==> config.mk <==
export PLATFORM = ihp-sg13g2
export DESIGN_NAME = rx_module
export DESIGN_NICKNAME = d
export VERILOG_FILES = /design/src/rtl/rx_module.sv
export SDC_FILE = /design/constraint.sdc
export NUM_CORES = 1
export LEC_CHECK = 0
export ABC_AREA = 1
export BUFFER_PORTS_ARGS = -buffer_cell sg13g2_buf_2
export CAP_MARGIN = 20
export CORE_MARGIN = 25
export CORE_UTILIZATION = 53
export CTS_CLUSTER_DIAMETER = 200
export DETAILED_ROUTE_END_ITERATION = 16
export GPL_TIMING_DRIVEN = 0
export PLACE_DENSITY = 0.78
export SETUP_SLACK_MARGIN = 0.4
export SYNTH_ARGS = -nofsm -noshare
export SYNTH_HDL_FRONTEND = slang
export SYNTH_SLANG_ARGS = --single-unit
==> constraint.sdc <==
create_clock -name clk_i -period 1.2 [get_ports clk_i]
set_input_delay 0.12 -clock clk_i [delete_from_list [all_inputs] [get_ports clk_i]]
set_output_delay 0.12 -clock clk_i [all_outputs]
set_load 0.02 [all_outputs]
==> src/rtl/rx_module.sv <==
// UART receive stage: oversampled, mid-bit sampling deserialiser with
// configurable data length, optional even parity and one or two stop bits.
module rx_module #(
    parameter int MAX_UART_DATA_W = 8,
    parameter int DATA_COUNTER_W  = 3,
    parameter int STOP_CONF_W     = 2,
    parameter int DATA_CONF_W     = 2,
    parameter int SAMPLE_COUNT_W  = 4
) (
    input  logic                                   clk_i,
    input  logic                                   rst_i,
    input  logic                                   baud_en_i,
    input  logic                                   rx_en_i,
    input  logic [STOP_CONF_W+DATA_CONF_W:0]       rx_conf_i,
    input  logic                                   rx_fifo_en_i,
    input  logic                                   uart_rx_i,
    output logic [MAX_UART_DATA_W-1:0]             rx_data_o,
    output logic                                   rx_done_o,
    output logic                                   rx_busy_o,
    output logic                                   parity_err_o,
    output logic                                   frame_err_o,
    output logic                                   rx_fifo_push_o
);

    localparam int CONF_W = STOP_CONF_W + DATA_CONF_W + 1;
    localparam logic [SAMPLE_COUNT_W-1:0] MID_START = SAMPLE_COUNT_W'((2 ** (SAMPLE_COUNT_W - 1)) - 1);
    localparam logic [SAMPLE_COUNT_W-1:0] MID_BIT   = {SAMPLE_COUNT_W{1'b1}};

    typedef enum logic [2:0] {
        ST_IDLE   = 3'd0,
        ST_START  = 3'd1,
        ST_DATA   = 3'd2,
        ST_PARITY = 3'd3,
        ST_STOP   = 3'd4,
        ST_DONE   = 3'd5
    } state_t;

    function automatic logic even_parity(input logic [MAX_UART_DATA_W-1:0] d);
        return ^d;
    endfunction

    logic                          sync1_r, sync2_r, prev_r;
    state_t                        state_r, state_nx_s;
    logic [SAMPLE_COUNT_W-1:0]     sample_cnt_r;
    logic [DATA_COUNTER_W-1:0]     bit_cnt_r;
    logic                          stop_cnt_r;
    logic [MAX_UART_DATA_W-1:0]    shreg_r;
    logic [CONF_W-1:0]             conf_r;
    logic                          perr_acc_r, ferr_acc_r;
    logic [MAX_UART_DATA_W-1:0]    rx_data_r;
    logic                          done_r, busy_r, push_r, perr_r, ferr_r;

    logic                          fall_s, mid_s, two_stop_s, par_en_s;
    logic [DATA_COUNTER_W-1:0]     last_idx_s, shift_s;
    logic [MAX_UART_DATA_W-1:0]    aligned_s;
    logic                          busy_s, done_s, push_s;

    assign fall_s     = prev_r & ~sync2_r;
    assign two_stop_s = |conf_r[STOP_CONF_W:1];
    assign par_en_s   = conf_r[0];
    assign last_idx_s = DATA_COUNTER_W'(conf_r[CONF_W-1 -: DATA_CONF_W]) + DATA_COUNTER_W'(4);
    // Bits enter at the MSB, so a short word sits high and is shifted down.
    assign shift_s    = DATA_COUNTER_W'(MAX_UART_DATA_W - 5) - DATA_COUNTER_W'(conf_r[CONF_W-1 -: DATA_CONF_W]);
    assign aligned_s  = shreg_r >> shift_s;

    // Mid-sample strobe: half a bit into START, a full bit in later states.
    always_comb begin
        mid_s = 1'b0;
        if (baud_en_i) begin
            if (state_r == ST_START) begin
                mid_s = (sample_cnt_r == MID_START);
            end else begin
                mid_s = (sample_cnt_r == MID_BIT);
            end
        end else begin
            mid_s = 1'b0;
        end
    end

    // Input synchroniser plus edge-detect history, idle-high.
    always_ff @(posedge clk_i) begin
        if (rst_i) begin
            sync1_r <= 1'b1;
            sync2_r <= 1'b1;
            prev_r  <= 1'b1;
        end else begin
            sync1_r <= uart_rx_i;
            sync2_r <= sync1_r;
            prev_r  <= sync2_r;
        end
    end

    // FSM state register.
    always_ff @(posedge clk_i) begin
        if (rst_i) begin
            state_r <= ST_IDLE;
        end else begin
            state_r <= state_nx_s;
        end
    end

    // FSM next-state logic.
    always_comb begin
        state_nx_s = state_r;
        if (!rx_en_i && (state_r != ST_IDLE)) begin
            state_nx_s = ST_IDLE;
        end else begin
            case (state_r)
                ST_IDLE: begin
                    if (rx_en_i && fall_s) state_nx_s = ST_START;
                    else                   state_nx_s = ST_IDLE;
                end
                ST_START: begin
                    if (mid_s) state_nx_s = sync2_r ? ST_IDLE : ST_DATA;
                    else       state_nx_s = ST_START;
                end
                ST_DATA: begin
                    if (mid_s && (bit_cnt_r == last_idx_s)) state_nx_s = par_en_s ? ST_PARITY : ST_STOP;
                    else                                   state_nx_s = ST_DATA;
                end
                ST_PARITY: begin
                    if (mid_s) state_nx_s = ST_STOP;
                    else       state_nx_s = ST_PARITY;
                end
                ST_STOP: begin
                    if (mid_s && (stop_cnt_r || !two_stop_s)) state_nx_s = ST_DONE;
                    else                                     state_nx_s = ST_STOP;
                end
                ST_DONE:  state_nx_s = ST_IDLE;
                default:  state_nx_s = ST_IDLE;
            endcase
        end
    end

    // FSM outputs, decoded from the upcoming state so they can be registered.
    always_comb begin
        busy_s = (state_nx_s != ST_IDLE);
        done_s = (state_nx_s == ST_DONE);
        push_s = (state_nx_s == ST_DONE) & rx_fifo_en_i;
    end

    // Oversample counter: restarts on every state change.
    always_ff @(posedge clk_i) begin
        if (rst_i) begin
            sample_cnt_r <= {SAMPLE_COUNT_W{1'b0}};
        end else if (state_nx_s != state_r) begin
            sample_cnt_r <= {SAMPLE_COUNT_W{1'b0}};
        end else if (baud_en_i) begin
            sample_cnt_r <= sample_cnt_r + SAMPLE_COUNT_W'(1);
        end
    end

    // Frame datapath: config capture, shift register, error accumulation.
    always_ff @(posedge clk_i) begin
        if (rst_i) begin
            conf_r     <= {CONF_W{1'b0}};
            shreg_r    <= {MAX_UART_DATA_W{1'b0}};
            bit_cnt_r  <= {DATA_COUNTER_W{1'b0}};
            stop_cnt_r <= 1'b0;
            perr_acc_r <= 1'b0;
            ferr_acc_r <= 1'b0;
        end else if ((state_r == ST_IDLE) && (state_nx_s == ST_START)) begin
            conf_r     <= rx_conf_i;
            shreg_r    <= {MAX_UART_DATA_W{1'b0}};
            bit_cnt_r  <= {DATA_COUNTER_W{1'b0}};
            stop_cnt_r <= 1'b0;
            perr_acc_r <= 1'b0;
            ferr_acc_r <= 1'b0;
        end else if (mid_s) begin
            if (state_r == ST_DATA) begin
                shreg_r   <= {sync2_r, shreg_r[MAX_UART_DATA_W-1:1]};
                bit_cnt_r <= bit_cnt_r + DATA_COUNTER_W'(1);
            end
            if (state_r == ST_PARITY) begin
                perr_acc_r <= sync2_r ^ even_parity(shreg_r);
            end
            if (state_r == ST_STOP) begin
                ferr_acc_r <= ferr_acc_r | ~sync2_r;
                stop_cnt_r <= 1'b1;
            end
        end
    end

    // Registered outputs; word and flags change together only on completion.
    always_ff @(posedge clk_i) begin
        if (rst_i) begin
            rx_data_r <= {MAX_UART_DATA_W{1'b0}};
            done_r    <= 1'b0;
            busy_r    <= 1'b0;
            push_r    <= 1'b0;
            perr_r    <= 1'b0;
            ferr_r    <= 1'b0;
        end else begin
            done_r <= done_s;
            busy_r <= busy_s;
            push_r <= push_s;
            if (done_s) begin
                rx_data_r <= aligned_s;
                perr_r    <= perr_acc_r;
                ferr_r    <= ferr_acc_r | ~sync2_r;
            end
        end
    end

    assign rx_data_o      = rx_data_r;
    assign rx_done_o      = done_r;
    assign rx_busy_o      = busy_r;
    assign parity_err_o   = perr_r;
    assign frame_err_o    = ferr_r;
    assign rx_fifo_push_o = push_r;

endmodule

==> results.md, run 1 <==
* Achievable Freq at 629 MHz
* Number of nets in the layout at 434
* RSZ-0062 raised after global routing: true
* First-pass GRT wire length at 13.7 mm
* Die width at 138 µm
* Vias in the first global route at 2,226
* Core ar. at 7260 µm²
* Crit-path max FO at 4
* Leakage at 137 nW
* Area delta synth->final at 50.3%
* Setup violators final at 31
* Initial antenna violation count at 0
* Syn avg cell area at 15.4 µm²
* Clock Tree Buf Depth at 2
* Drt via density at 5.82
* Final number of hold-violating endpoints at 0
* Most frequent cell after synthesis: dfrbpq_1
* CP most frequent cell: nand2_2
* CTS buffer count at 9
* DR DRC count at 0
* Max-slew headroom at 90.3%
* Metal3 Wirelength at 4.03 mm
* Final worst clock skew at 0.0101 ns
* Metal4 wire len at 1.70 mm
* Die area at 19,000 µm²
* Place WS at -0.660 ns
* Cell taking the most area after synthesis: dfrbpq_1
* Crit Path Class: register to register
* Number of max-cap violations at 0
* Critical Path, Cell by Cell: inv_4 > nand3_1 > nand2_2 > buf_1 > nand3_1 > a21oi_2 > nand3_1 > buf_4 > nand2_2 > nor2b_2 > buf_8 > buf_1 > nand2_2 > nand2_2 > nor2_2
* Largest cells by area after synthesis: dfrbpq_1, a21oi_1, o21ai_1
* Share of layout cells above drive strength 1 at 34.4%
* Pin count of the biggest net entering global routing at 9
* Crit path capture type: register
* Max VDD drop at 6.43 mV
* Tmin final at 1.59 ns
* Critical path data arrival time at 1.70 ns
* CTS tree: built
* Main synth FF type: dfrbpq_1
* Critical path's top delay family: simple AND/OR/NAND/NOR gates
* #FFs+latches synth at 42
* Clk Latency, worst-skew pair at 0.24 ns
* GRT overflow at 0
* Hold/Removal Path Class: primary input to register
* Worst hold slack at 0.0329 ns
* Via count at 2,485
* CTS Hold Bufs at 0
* ANT nets after route at 0
* N_taps at 0
* Row Count at 22
* Total wire length at 11.0 mm
* Initial core utilization at 56.5%
* Routability cong. at 0.463
* N_diodes at 0
* Mapped Cells at 266
* Chip height at 138 µm
* CP required at 1.31 ns
* Metal2 wire length at 5.29 mm
* CP max stage delay at 0.23 ns
* Number of fill cells in the layout at 217
* Sequential area share after synthesis at 50.1%
* Sink Count at 42
* Clk slew on worst S/H paths at 0.05 ns
* PnR worst setup slack at -0.390 ns
* Slowest cell on crit path: dfrbpq_2
* Failing checks: setup timing
* Synth Cell Area at 4110 µm²
* Avg WL per Cell at 25.8 µm
* CP bufs+invs at 5
* Cell variety after synth at 27
* DR pass1 iterations at 4
* Overall power at 2.83 mW
* Most instantiated cells after synthesis: dfrbpq_1, nand2_1, a21oi_1
* Dpl hpwl at 5.20 mm
* Max-fanout violation count at 0
* Root Driver: buf_4
* Final Cycle Share at 132%
* H-tree Lvls at 3
* Synthesis Warnings at 1
* Total GRT Usage at 6.30%
* Slack of the worst reg-to-reg path at -0.39 ns
* Run status: finished with violations
* PD cells at 459 nW/µm²
* Synth top area share at 50.1%
* 1st-iter DRT viols at 200
* Actual slew at the worst max-slew pin at 0.243 ns
* PortBufs at 22
* Crit start category: register
* Max Slew Vio Count at 0
* Top-level port count at 24
[worst reg2reg max path: stages, from the launching register on]
cell and delay, ns:
dfrbpq_2 0.23, inv_4 0.04, nand3_1 0.18, nand2_2 0.08, buf_1 0.08, nand3_1 0.13
a21oi_2 0.10, nand3_1 0.10, buf_4 0.11, nand2_2 0.05, nor2b_2 0.05, buf_8 0.08
buf_1 0.08, nand2_2 0.04, nand2_2 0.06, nor2_2 0.05
[power by group]
group,internal (mW),switching [mW]
clock network,0.291,0.362
logic,0.115,0.146
registers,1.91,0.00966
total,2.31,0.517
[kinds of logic (layout without fill, tap and decap cells)]
group,Yosys count,count (layout),share of synthesized area [%]
AOI/OAI and AO/OA,57,57,12.7
DFF,42,42,50.1
buffers and inverters,43,163,7.78
and+or+nand+nor,110,110,24.7
xor gates and xnor gates,13,13,4.60
other,1,42,0.177
[cell type report]
class / count / area, µm² / area share [%]
buffer: 10 / 185 / 3.00
clock buffer: 9 / 131 / 2.12
clock inverter: 6 / 32.7 / 0.529
inverter: 33 / 234 / 3.79
multi-input combinational: 180 / 1870 / 30.2
sequential: 42 / 2070 / 33.5
tie: 42 / 305 / 4.94
timing repair buffer: 105 / 1350 / 21.9
[cells in the final DEF (no fill, tap or decap), types with 2 or more instances in the layout]
cell type and count:
nand2b_1 5, xor2_1 2, inv_2 7, nand2_1 21, nand3_1 18, inv_1 27
nand2_2 28, buf_16 11, a21oi_1 18, tiehi 42, dfrbpq_2 5, o21ai_1 26
dfrbpq_1 37, buf_4 11, buf_1 58, xnor2_1 11, nor2b_1 2, inv_4 3
a21oi_2 11, nor3_2 7, buf_8 13, inv_8 2, a22oi_1 2, nor2_1 5
nor2_2 15, and2_1 2, buf_2 31, nand4_1 2
[metal layers]
metal	up-vias	global-route usage (%)	share of wire [%]
Metal3	198	9.14	37
Metal1	1173	-	-
Metal4	4	0.468	15
Metal2	1110	16.5	48
Metal5	-	0	0.036
[flip-flops by register name (all words and copies together), names as in the netlist]
name,flops
bit_cnt_r,3
conf_r,5
ferr_acc_r,1
frame_err_o,1
parity_err_o,1
perr_acc_r,1
prev_r,1
rx_busy_o,1
rx_data_o,8
rx_done_o,1
rx_fifo_push_o,1
sample_cnt_r,4
shreg_r,8
state_r,3
stop_cnt_r,1
sync1_r,1
sync2_r,1
[final timing paths]
path / cells after the start / start / to
min: 2 / rst_i / rx_data_o[3]
max reg2reg: 15 / state_r[2] / rx_data_o[4]
min reg2reg: 1 / sync1_r / sync2_r
max: 15 / state_r[2] / rx_data_o[4]
[through the flow]
step           utilization [%]  cells  area, µm²  TNS, ns
2_1_floorplan                -    307       4490   -0.601
4_1_cts                   79.6    409       5780    -2.93
3_3_place_gp              64.6    329       4690    -3.06
3_5_place_dp              65.4    337       4750   -12.17
5_1_grt                   85.0    427       6170   -10.92
6_report                  85.0    427       6170    -8.23
[repair_timing]
item                       in CTS  in global routing
resized for setup              63                 28
setup buffers                  57                 18
gates cloned                    0                  0
pin swaps                      22                 20
setup endpoints to repair      39                 42
(Power assumes the default switching activity.)
==> inputs of run 2 (changes only) <==
--- a/config.mk
+++ b/config.mk
@@ -14,6 +14,7 @@
 export DETAILED_ROUTE_END_ITERATION = 16
 export GPL_TIMING_DRIVEN = 0
 export PLACE_DENSITY = 0.78
+export RECOVER_POWER = 100
 export SETUP_SLACK_MARGIN = 0.4
 export SYNTH_ARGS = -nofsm -noshare
 export SYNTH_HDL_FRONTEND = slang
==> results.md, run 2 (synthesized netlist as in run 1, its figures left out) <==
* Final Cycle Share at 133% (was 132%)
* Clock Tree Buf Depth at 2 (unchanged)
* Core ar. at 7260 µm² (unchanged)
* GRT overflow at 0 (unchanged)
* Routability cong. at 0.463 (unchanged)
* Max-fanout violation count at 0 (unchanged)
* Inst Count DP at 337 (unchanged)
* CP max stage delay at 0.23 ns (about the same)
* Setup TNS at -8.32 ns (was -8.23 ns)
* DR DRC count at 0 (unchanged)
* PortBufs at 22 (unchanged)
* Post-route cell area at 6130 µm² (was 6170 µm²)
* Initial antenna violation count at 0 (unchanged)
* Clk slew on worst S/H paths at 0.05 ns (about the same)
* Max Slew Vio Count at 0 (unchanged)
* Failing checks: setup timing (unchanged)
* Number of fill cells in the layout at 227 (was 217)
* Via count at 2,487 (was 2,485)
* Sink Count at 42 (unchanged)
* Vias in the first global route at 2,226 (unchanged)
* N_taps at 0 (unchanged)
* Crit path capture type: register (unchanged)
* PnR worst setup slack at -0.392 ns (was -0.390 ns)
* Area delta synth->final at 49.3% (was 50.3%)
* Pin count of the biggest net entering global routing at 9 (unchanged)
* DR pass1 iterations at 5 (was 4)
* Total wire length at 11.0 mm (about the same)
* Seq. cell area at 2070 µm² (unchanged)
* Top-level port count at 24 (unchanged)
* Row Count at 22 (unchanged)
* Worst hold slack at 0.0315 ns (was 0.0329 ns)
* Max VDD drop at 6.37 mV (was 6.43 mV)
* RSZ-0062 raised after global routing: true (unchanged)
* Share of layout cells above drive strength 1 at 30.7% (was 34.4%)
* Most frequent cells in the layout: buf_1, tiehi, dfrbpq_1 (unchanged)
* Root Driver: buf_4 (unchanged)
* Drt via density at 5.82 (about the same)
* Dpl hpwl at 5.20 mm (unchanged)
* Leakage at 137 nW (about the same)
* Critical Path, Cell by Cell: inv_4 > nand3_1 > nand2_2 > buf_1 > nand3_1 > buf_1 > nand2_1 > nand3_1 > nand2_2 > nand2_1 > nand2_1 > nand2_2 > nor3_2 (was inv_4 > nand3_1 > nand2_2 > buf_1 > nand3_1 > a21oi_2 > nand3_1 > buf_4 > nand2_2 > nor2b_2 > buf_8 > buf_1 > nand2_2 > nand2_2 > nor2_2)
* DP Area at 4750 µm² (unchanged)
* Die width at 138 µm (unchanged)
* Number of nets in the layout at 434 (unchanged)
* Run status: finished with violations (unchanged)
* CP required at 1.30 ns (was 1.31 ns)
* Die area at 19,000 µm² (unchanged)
* Critical path data arrival time at 1.69 ns (was 1.70 ns)
* Initial core utilization at 56.5% (unchanged)
* Actual slew at the worst max-slew pin at 0.243 ns (about the same)
* Total GRT Usage at 6.30% (unchanged)
* Area of the multi-input gates at 1870 µm² (unchanged)
* Critical path's top delay family: simple AND/OR/NAND/NOR gates (unchanged)
* Crit start category: register (unchanged)
* CTS buffer count at 9 (unchanged)
* Max-slew headroom at 90.3% (about the same)
* Crit-path max FO at 4 (unchanged)
* Number of max-cap violations at 0 (unchanged)
* Hold/Removal Path Class: primary input to register (unchanged)
* H-tree Lvls at 3 (unchanged)
* Chip height at 138 µm (unchanged)
* Setup violators final at 31 (unchanged)
* N_diodes at 0 (unchanged)
* Post-route insts no fill at 427 (unchanged)
* PD cells at 463 nW/µm² (was 459 nW/µm²)
* Avg WL per Cell at 25.8 µm (about the same)
* Crit Path Class: register to register (unchanged)
* CP bufs+invs at 3 (was 5)
* Slowest cell on crit path: dfrbpq_2 (unchanged)
* ANT nets after route at 0 (unchanged)
* Tmin final at 1.59 ns (about the same)
* Achievable Freq at 628 MHz (was 629 MHz)
* CTS tree: built (unchanged)
* 1st-iter DRT viols at 203 (was 200)
* Clk Latency, worst-skew pair at 0.23 ns (was 0.24 ns)
* Leading cell type in the layout, fill and taps excluded: buf_1 (unchanged)
* Final worst clock skew at 0.00982 ns (was 0.0101 ns)
* Final number of hold-violating endpoints at 0 (unchanged)
* First-pass GRT wire length at 13.7 mm (unchanged)
run 2: cell count changes in the layout (fill, tap and decap cells not counted):
cell,before,now
buf_1,58,73
buf_2,31,17
buf_8,13,12
inv_1,27,28
inv_2,7,6
run 2: power by group:
group | internal (mW) | total [mW] | switching (mW)
clock | 0.292 | 0.660 | 0.369
combinational | 0.111 | 0.257 | 0.146
sequential | 1.91 | 1.92 | 0.00974
total | 2.31 | 2.84 | 0.524
run 2: worst reg2reg max path, stage by stage (launching register included):
cell	delay, ns
dfrbpq_2	0.23
inv_4	0.04
nand3_1	0.18
nand2_2	0.08
buf_1	0.08
nand3_1	0.13
buf_1	0.10
nand2_1	0.04
nand3_1	0.14
nand2_2	0.06
nand2_1	0.07
nand2_1	0.07
nand2_2	0.12
nor3_2	0.11
run 2: per-layer routing:
layer,vias up,global-route usage [%],wire [µm]
Metal3,199,9.14,4030
Metal1,1172,-,-
Metal2,1116,16.5,5540
Metal4,0,0.468,1470
Metal5,-,0,0
run 2: repair_timing:
item / in CTS / in global routing
hold buffers: 0 / 0
resized for setup: 63 / 28
endpoints found under the setup margin: 39 / 42
gates cloned: 0 / 0
pin swaps: 22 / 20
setup buffers: 57 / 18
run 2: cell type report:
| class | instances | area share [%] |
|---|---|---|
| clock inverter | 6 | 0.533 |
| inverter | 33 | 3.79 |
| multi-input combinational | 180 | 30.5 |
| tie | 42 | 4.97 |
| sequential | 42 | 33.7 |
| clock buffer | 9 | 2.13 |
| timing repair buffer | 105 | 21.6 |
| buffer | 10 | 2.75 |
run 2: final timing paths:
kind              startpoint              end  slack, ns  cells after the start
setup reg to reg  state_r[2]  sample_cnt_r[3]      -0.39                     13
hold reg to reg      sync1_r          sync2_r       0.27                      1
hold / removal         rst_i     rx_data_o[3]       0.03                      2
setup / recovery  state_r[2]  sample_cnt_r[3]      -0.39                     13
run 2: per-stage QoR:
| step | power [mW] | util [%] | setup slack [ns] |
|---|---|---|---|
| after global routing | 2.91 | 84.4 | -0.535 |
| after CTS | 2.76 | 79.6 | -0.166 |
| after global placement | 2.08 | 64.6 | -0.242 |
| after detailed placement | 2.08 | 65.4 | -0.660 |
| after floorplan | 2.05 | - | -0.0800 |
| final | 2.84 | 84.4 | -0.392 |
==> inputs of run 3 (changes only) <==
--- a/config.mk
+++ b/config.mk
@@ -6,14 +6,14 @@
 export NUM_CORES = 1
 export LEC_CHECK = 0
 export ABC_AREA = 1
-export BUFFER_PORTS_ARGS = -buffer_cell sg13g2_buf_2
 export CAP_MARGIN = 20
 export CORE_MARGIN = 25
-export CORE_UTILIZATION = 53
+export CORE_UTILIZATION = 60
 export CTS_CLUSTER_DIAMETER = 200
 export DETAILED_ROUTE_END_ITERATION = 16
+export DONT_BUFFER_PORTS = 1
 export GPL_TIMING_DRIVEN = 0
-export PLACE_DENSITY = 0.78
+export PLACE_DENSITY = 0.79
 export RECOVER_POWER = 100
 export SETUP_SLACK_MARGIN = 0.4
 export SYNTH_ARGS = -nofsm -noshare
==> constraint.sdc (replaced) <==
create_clock -name clk_i -period 2 [get_ports clk_i]
set_input_delay 0.2 -clock clk_i [delete_from_list [all_inputs] [get_ports clk_i]]
set_output_delay 0.2 -clock clk_i [all_outputs]
set_load 0.02 [all_outputs]
==> results.md, run 3 (synthesized netlist as in run 1, its figures left out) <==
* CP max stage delay at 0.21 ns (was 0.23 ns)
* PnR worst setup slack at 0.361 ns (was -0.392 ns)
* Via count at 1,806 (was 2,487)
* Run status: completed (was finished with violations)
* Critical Path, Cell by Cell: inv_1 > nand3_1 > nand2_2 > inv_1 > nor3_1 > nand2_2 > nand3_1 > buf_4 > nand2_2 > nor2b_2 > buf_8 > buf_4 > nand2_2 > nand2_2 > nor2_2 (was inv_4 > nand3_1 > nand2_2 > buf_1 > nand3_1 > buf_1 > nand2_1 > nand3_1 > nand2_2 > nand2_1 > nand2_1 > nand2_2 > nor3_2)
* Die width at 133 µm (was 138 µm)
* Pin count of the biggest net entering global routing at 9 (unchanged)
* Achievable Freq at 610 MHz (was 628 MHz)
* CP required at 2.12 ns (was 1.30 ns)
* Max-fanout violation count at 0 (unchanged)
* RSZ-0062 raised after global routing: false (was true)
* Final number of hold-violating endpoints at 0 (unchanged)
* Post-route insts no fill at 339 (was 427)
* Crit Path Class: register to register (unchanged)
* FF-to-FF Start: state_r[1] (was state_r[2])
* Setup TNS at 0 ns (was -8.32 ns)
* First-pass GRT wire length at 10.8 mm (was 13.7 mm)
* Initial antenna violation count at 0 (unchanged)
* Final core occ at 71.8% (was 84.4%)
* Die area at 17,600 µm² (was 19,000 µm²)
* Final Cycle Share at 82.0% (was 133%)
* Number of max-cap violations at 0 (unchanged)
* GRT overflow at 0 (unchanged)
* PD cells at 340 nW/µm² (was 463 nW/µm²)
* 1st-iter DRT viols at 99 (was 203)
* Max VDD drop at 3.13 mV (was 6.37 mV)
* Worst Hold Depth at 1 (was 2)
* Total GRT Usage at 5.39% (was 6.30%)
* Inst Count DP at 315 (was 337)
* Clk slew on worst S/H paths at 0.05 ns (about the same)
* Seq. cell area at 2060 µm² (was 2070 µm²)
* Slack of the worst reg-to-reg path at 0.36 ns (was -0.39 ns)
* Place WS at 0.308 ns (was -0.660 ns)
* Vias in the first global route at 1,833 (was 2,226)
* Critical path data arrival time at 1.76 ns (was 1.69 ns)
* Reg2Reg Depth at 15 (was 13)
* DR pass1 iterations at 4 (was 5)
* Sink Count at 42 (unchanged)
* CTS Hold Bufs at 0 (unchanged)
* Actual slew at the worst max-slew pin at 0.277 ns (was 0.243 ns)
* Hold Startpoint: rx_fifo_en_i (was rst_i)
* Hold Path End: rx_fifo_push_o (was rx_data_o[3])
* Max-slew headroom at 89.0% (was 90.3%)
* Metal3 Wirelength at 2.55 mm (was 4.03 mm)
* PortBufs at 0 (was 22)
* Total wire length at 6.41 mm (was 11.0 mm)
* Critical path's top delay family: simple AND/OR/NAND/NOR gates (unchanged)
* N_taps at 0 (unchanged)
* Area delta synth->final at 14.0% (was 49.3%)
* Routability cong. at 0.482 (was 0.463)
* Final worst clock skew at 0.00565 ns (was 0.00982 ns)
* N_diodes at 0 (unchanged)
* Crit-path max FO at 8 (was 4)
* Avg WL per Cell at 18.9 µm (was 25.8 µm)
* Metal4 wire len at 119 µm (was 1.47 mm)
* Hold/Removal Path Class: primary input to register (unchanged)
* Setup violators final at 0 (was 31)
* Area of the multi-input gates at 1710 µm² (was 1870 µm²)
* Chip height at 133 µm (was 138 µm)
* Clock Tree Buf Depth at 2 (unchanged)
* Post-route cell area at 4680 µm² (was 6130 µm²)
* Clk Latency, worst-skew pair at 0.23 ns (about the same)
* Number of nets in the layout at 346 (was 434)
* Reg2Reg Capture Point: rx_data_o[1] (was sample_cnt_r[3])
* CTS tree: built (unchanged)
* Root Driver: buf_4 (unchanged)
* Crit path capture type: register (unchanged)
* Max Slew Vio Count at 0 (unchanged)
* Share of layout cells above drive strength 1 at 16.2% (was 30.7%)
* Dpl hpwl at 4.94 mm (was 5.20 mm)
* H-tree Lvls at 3 (unchanged)
* Leading cell type in the layout, fill and taps excluded: tiehi (was buf_1)
* Crit start category: register (unchanged)
* Leakage at 133 nW (was 137 nW)
* Tmin final at 1.64 ns (was 1.59 ns)
* Most frequent cells in the layout: tiehi, dfrbpq_1, inv_1 (was buf_1, tiehi, dfrbpq_1)
* DP Area at 4460 µm² (was 4750 µm²)
* Row Count at 21 (was 22)
* CP most frequent cell: nand2_2
* CP bufs+invs at 5 (was 3)
* Drt via density at 5.33 (was 5.82)
* CTS buffer count at 9 (unchanged)
* Slowest cell on crit path: dfrbpq_1 (was dfrbpq_2)
* Metal2 wire length at 3.74 mm (was 5.54 mm)
* Initial core utilization at 63.0% (was 56.5%)
* Number of fill cells in the layout at 318 (was 227)
* DR DRC count at 0 (unchanged)
* ANT nets after route at 0 (unchanged)
* Top-level port count at 24 (unchanged)
* Core ar. at 6520 µm² (was 7260 µm²)
## run 3: stage by stage
step                      power [mW]  hold slack, ns
final                           1.59          0.0607
after global routing            1.65          0.0310
after CTS                       1.60          0.0490
after detailed placement        1.24           0.257
after global placement          1.23           0.258
after floorplan                 1.22           0.253
## run 3: layer usage
metal,track usage [%],share of wire [%],vias to the layer above
Metal1,-,-,993
Metal2,14.6,58,784
Metal3,7.75,40,29
Metal4,0,1.9,0
Metal5,0,0,-
## run 3: worst max path at each step
| stage | startpoint | end | slack [ns] | depth (start not counted) |
|---|---|---|---|---|
| floorplan | baud_en_i | rx_data_o[1] | 0.70 | 13 |
| global placement | baud_en_i | rx_data_o[0] | 0.56 | 13 |
| detailed placement | baud_en_i | rx_data_o[0] | 0.31 | 14 |
| CTS | state_r[1] | rx_data_o[1] | 0.43 | 15 |
| global route | state_r[1] | rx_data_o[0] | 0.19 | 15 |
| finish | state_r[1] | rx_data_o[1] | 0.36 | 15 |
## run 3: final cells by class
cell class,count,share of cell area (%)
inverter,33,3.99
timing repair buffer,17,2.91
buffer,10,2.44
multi-input combinational,180,36.6
tie,42,6.51
clock inverter,6,0.698
sequential,42,44.0
clock buffer,9,2.79
## run 3: where the power goes
| group | internal (mW) | total, mW | switching [mW] |
|---|---|---|---|
| Combinational | 0.0226 | 0.0730 | 0.0504 |
| Clock | 0.174 | 0.366 | 0.191 |
| Sequential | 1.15 | 1.15 | 0.00627 |
| Total | 1.34 | 1.59 | 0.248 |
## run 3: timing repair
| item | in CTS | in global routing |
|---|---|---|
| endpoints found under the setup margin | 7 | 14 |
| pin swaps | 1 | 4 |
| resized for setup | 1 | 10 |
| setup buffers | 3 | 6 |
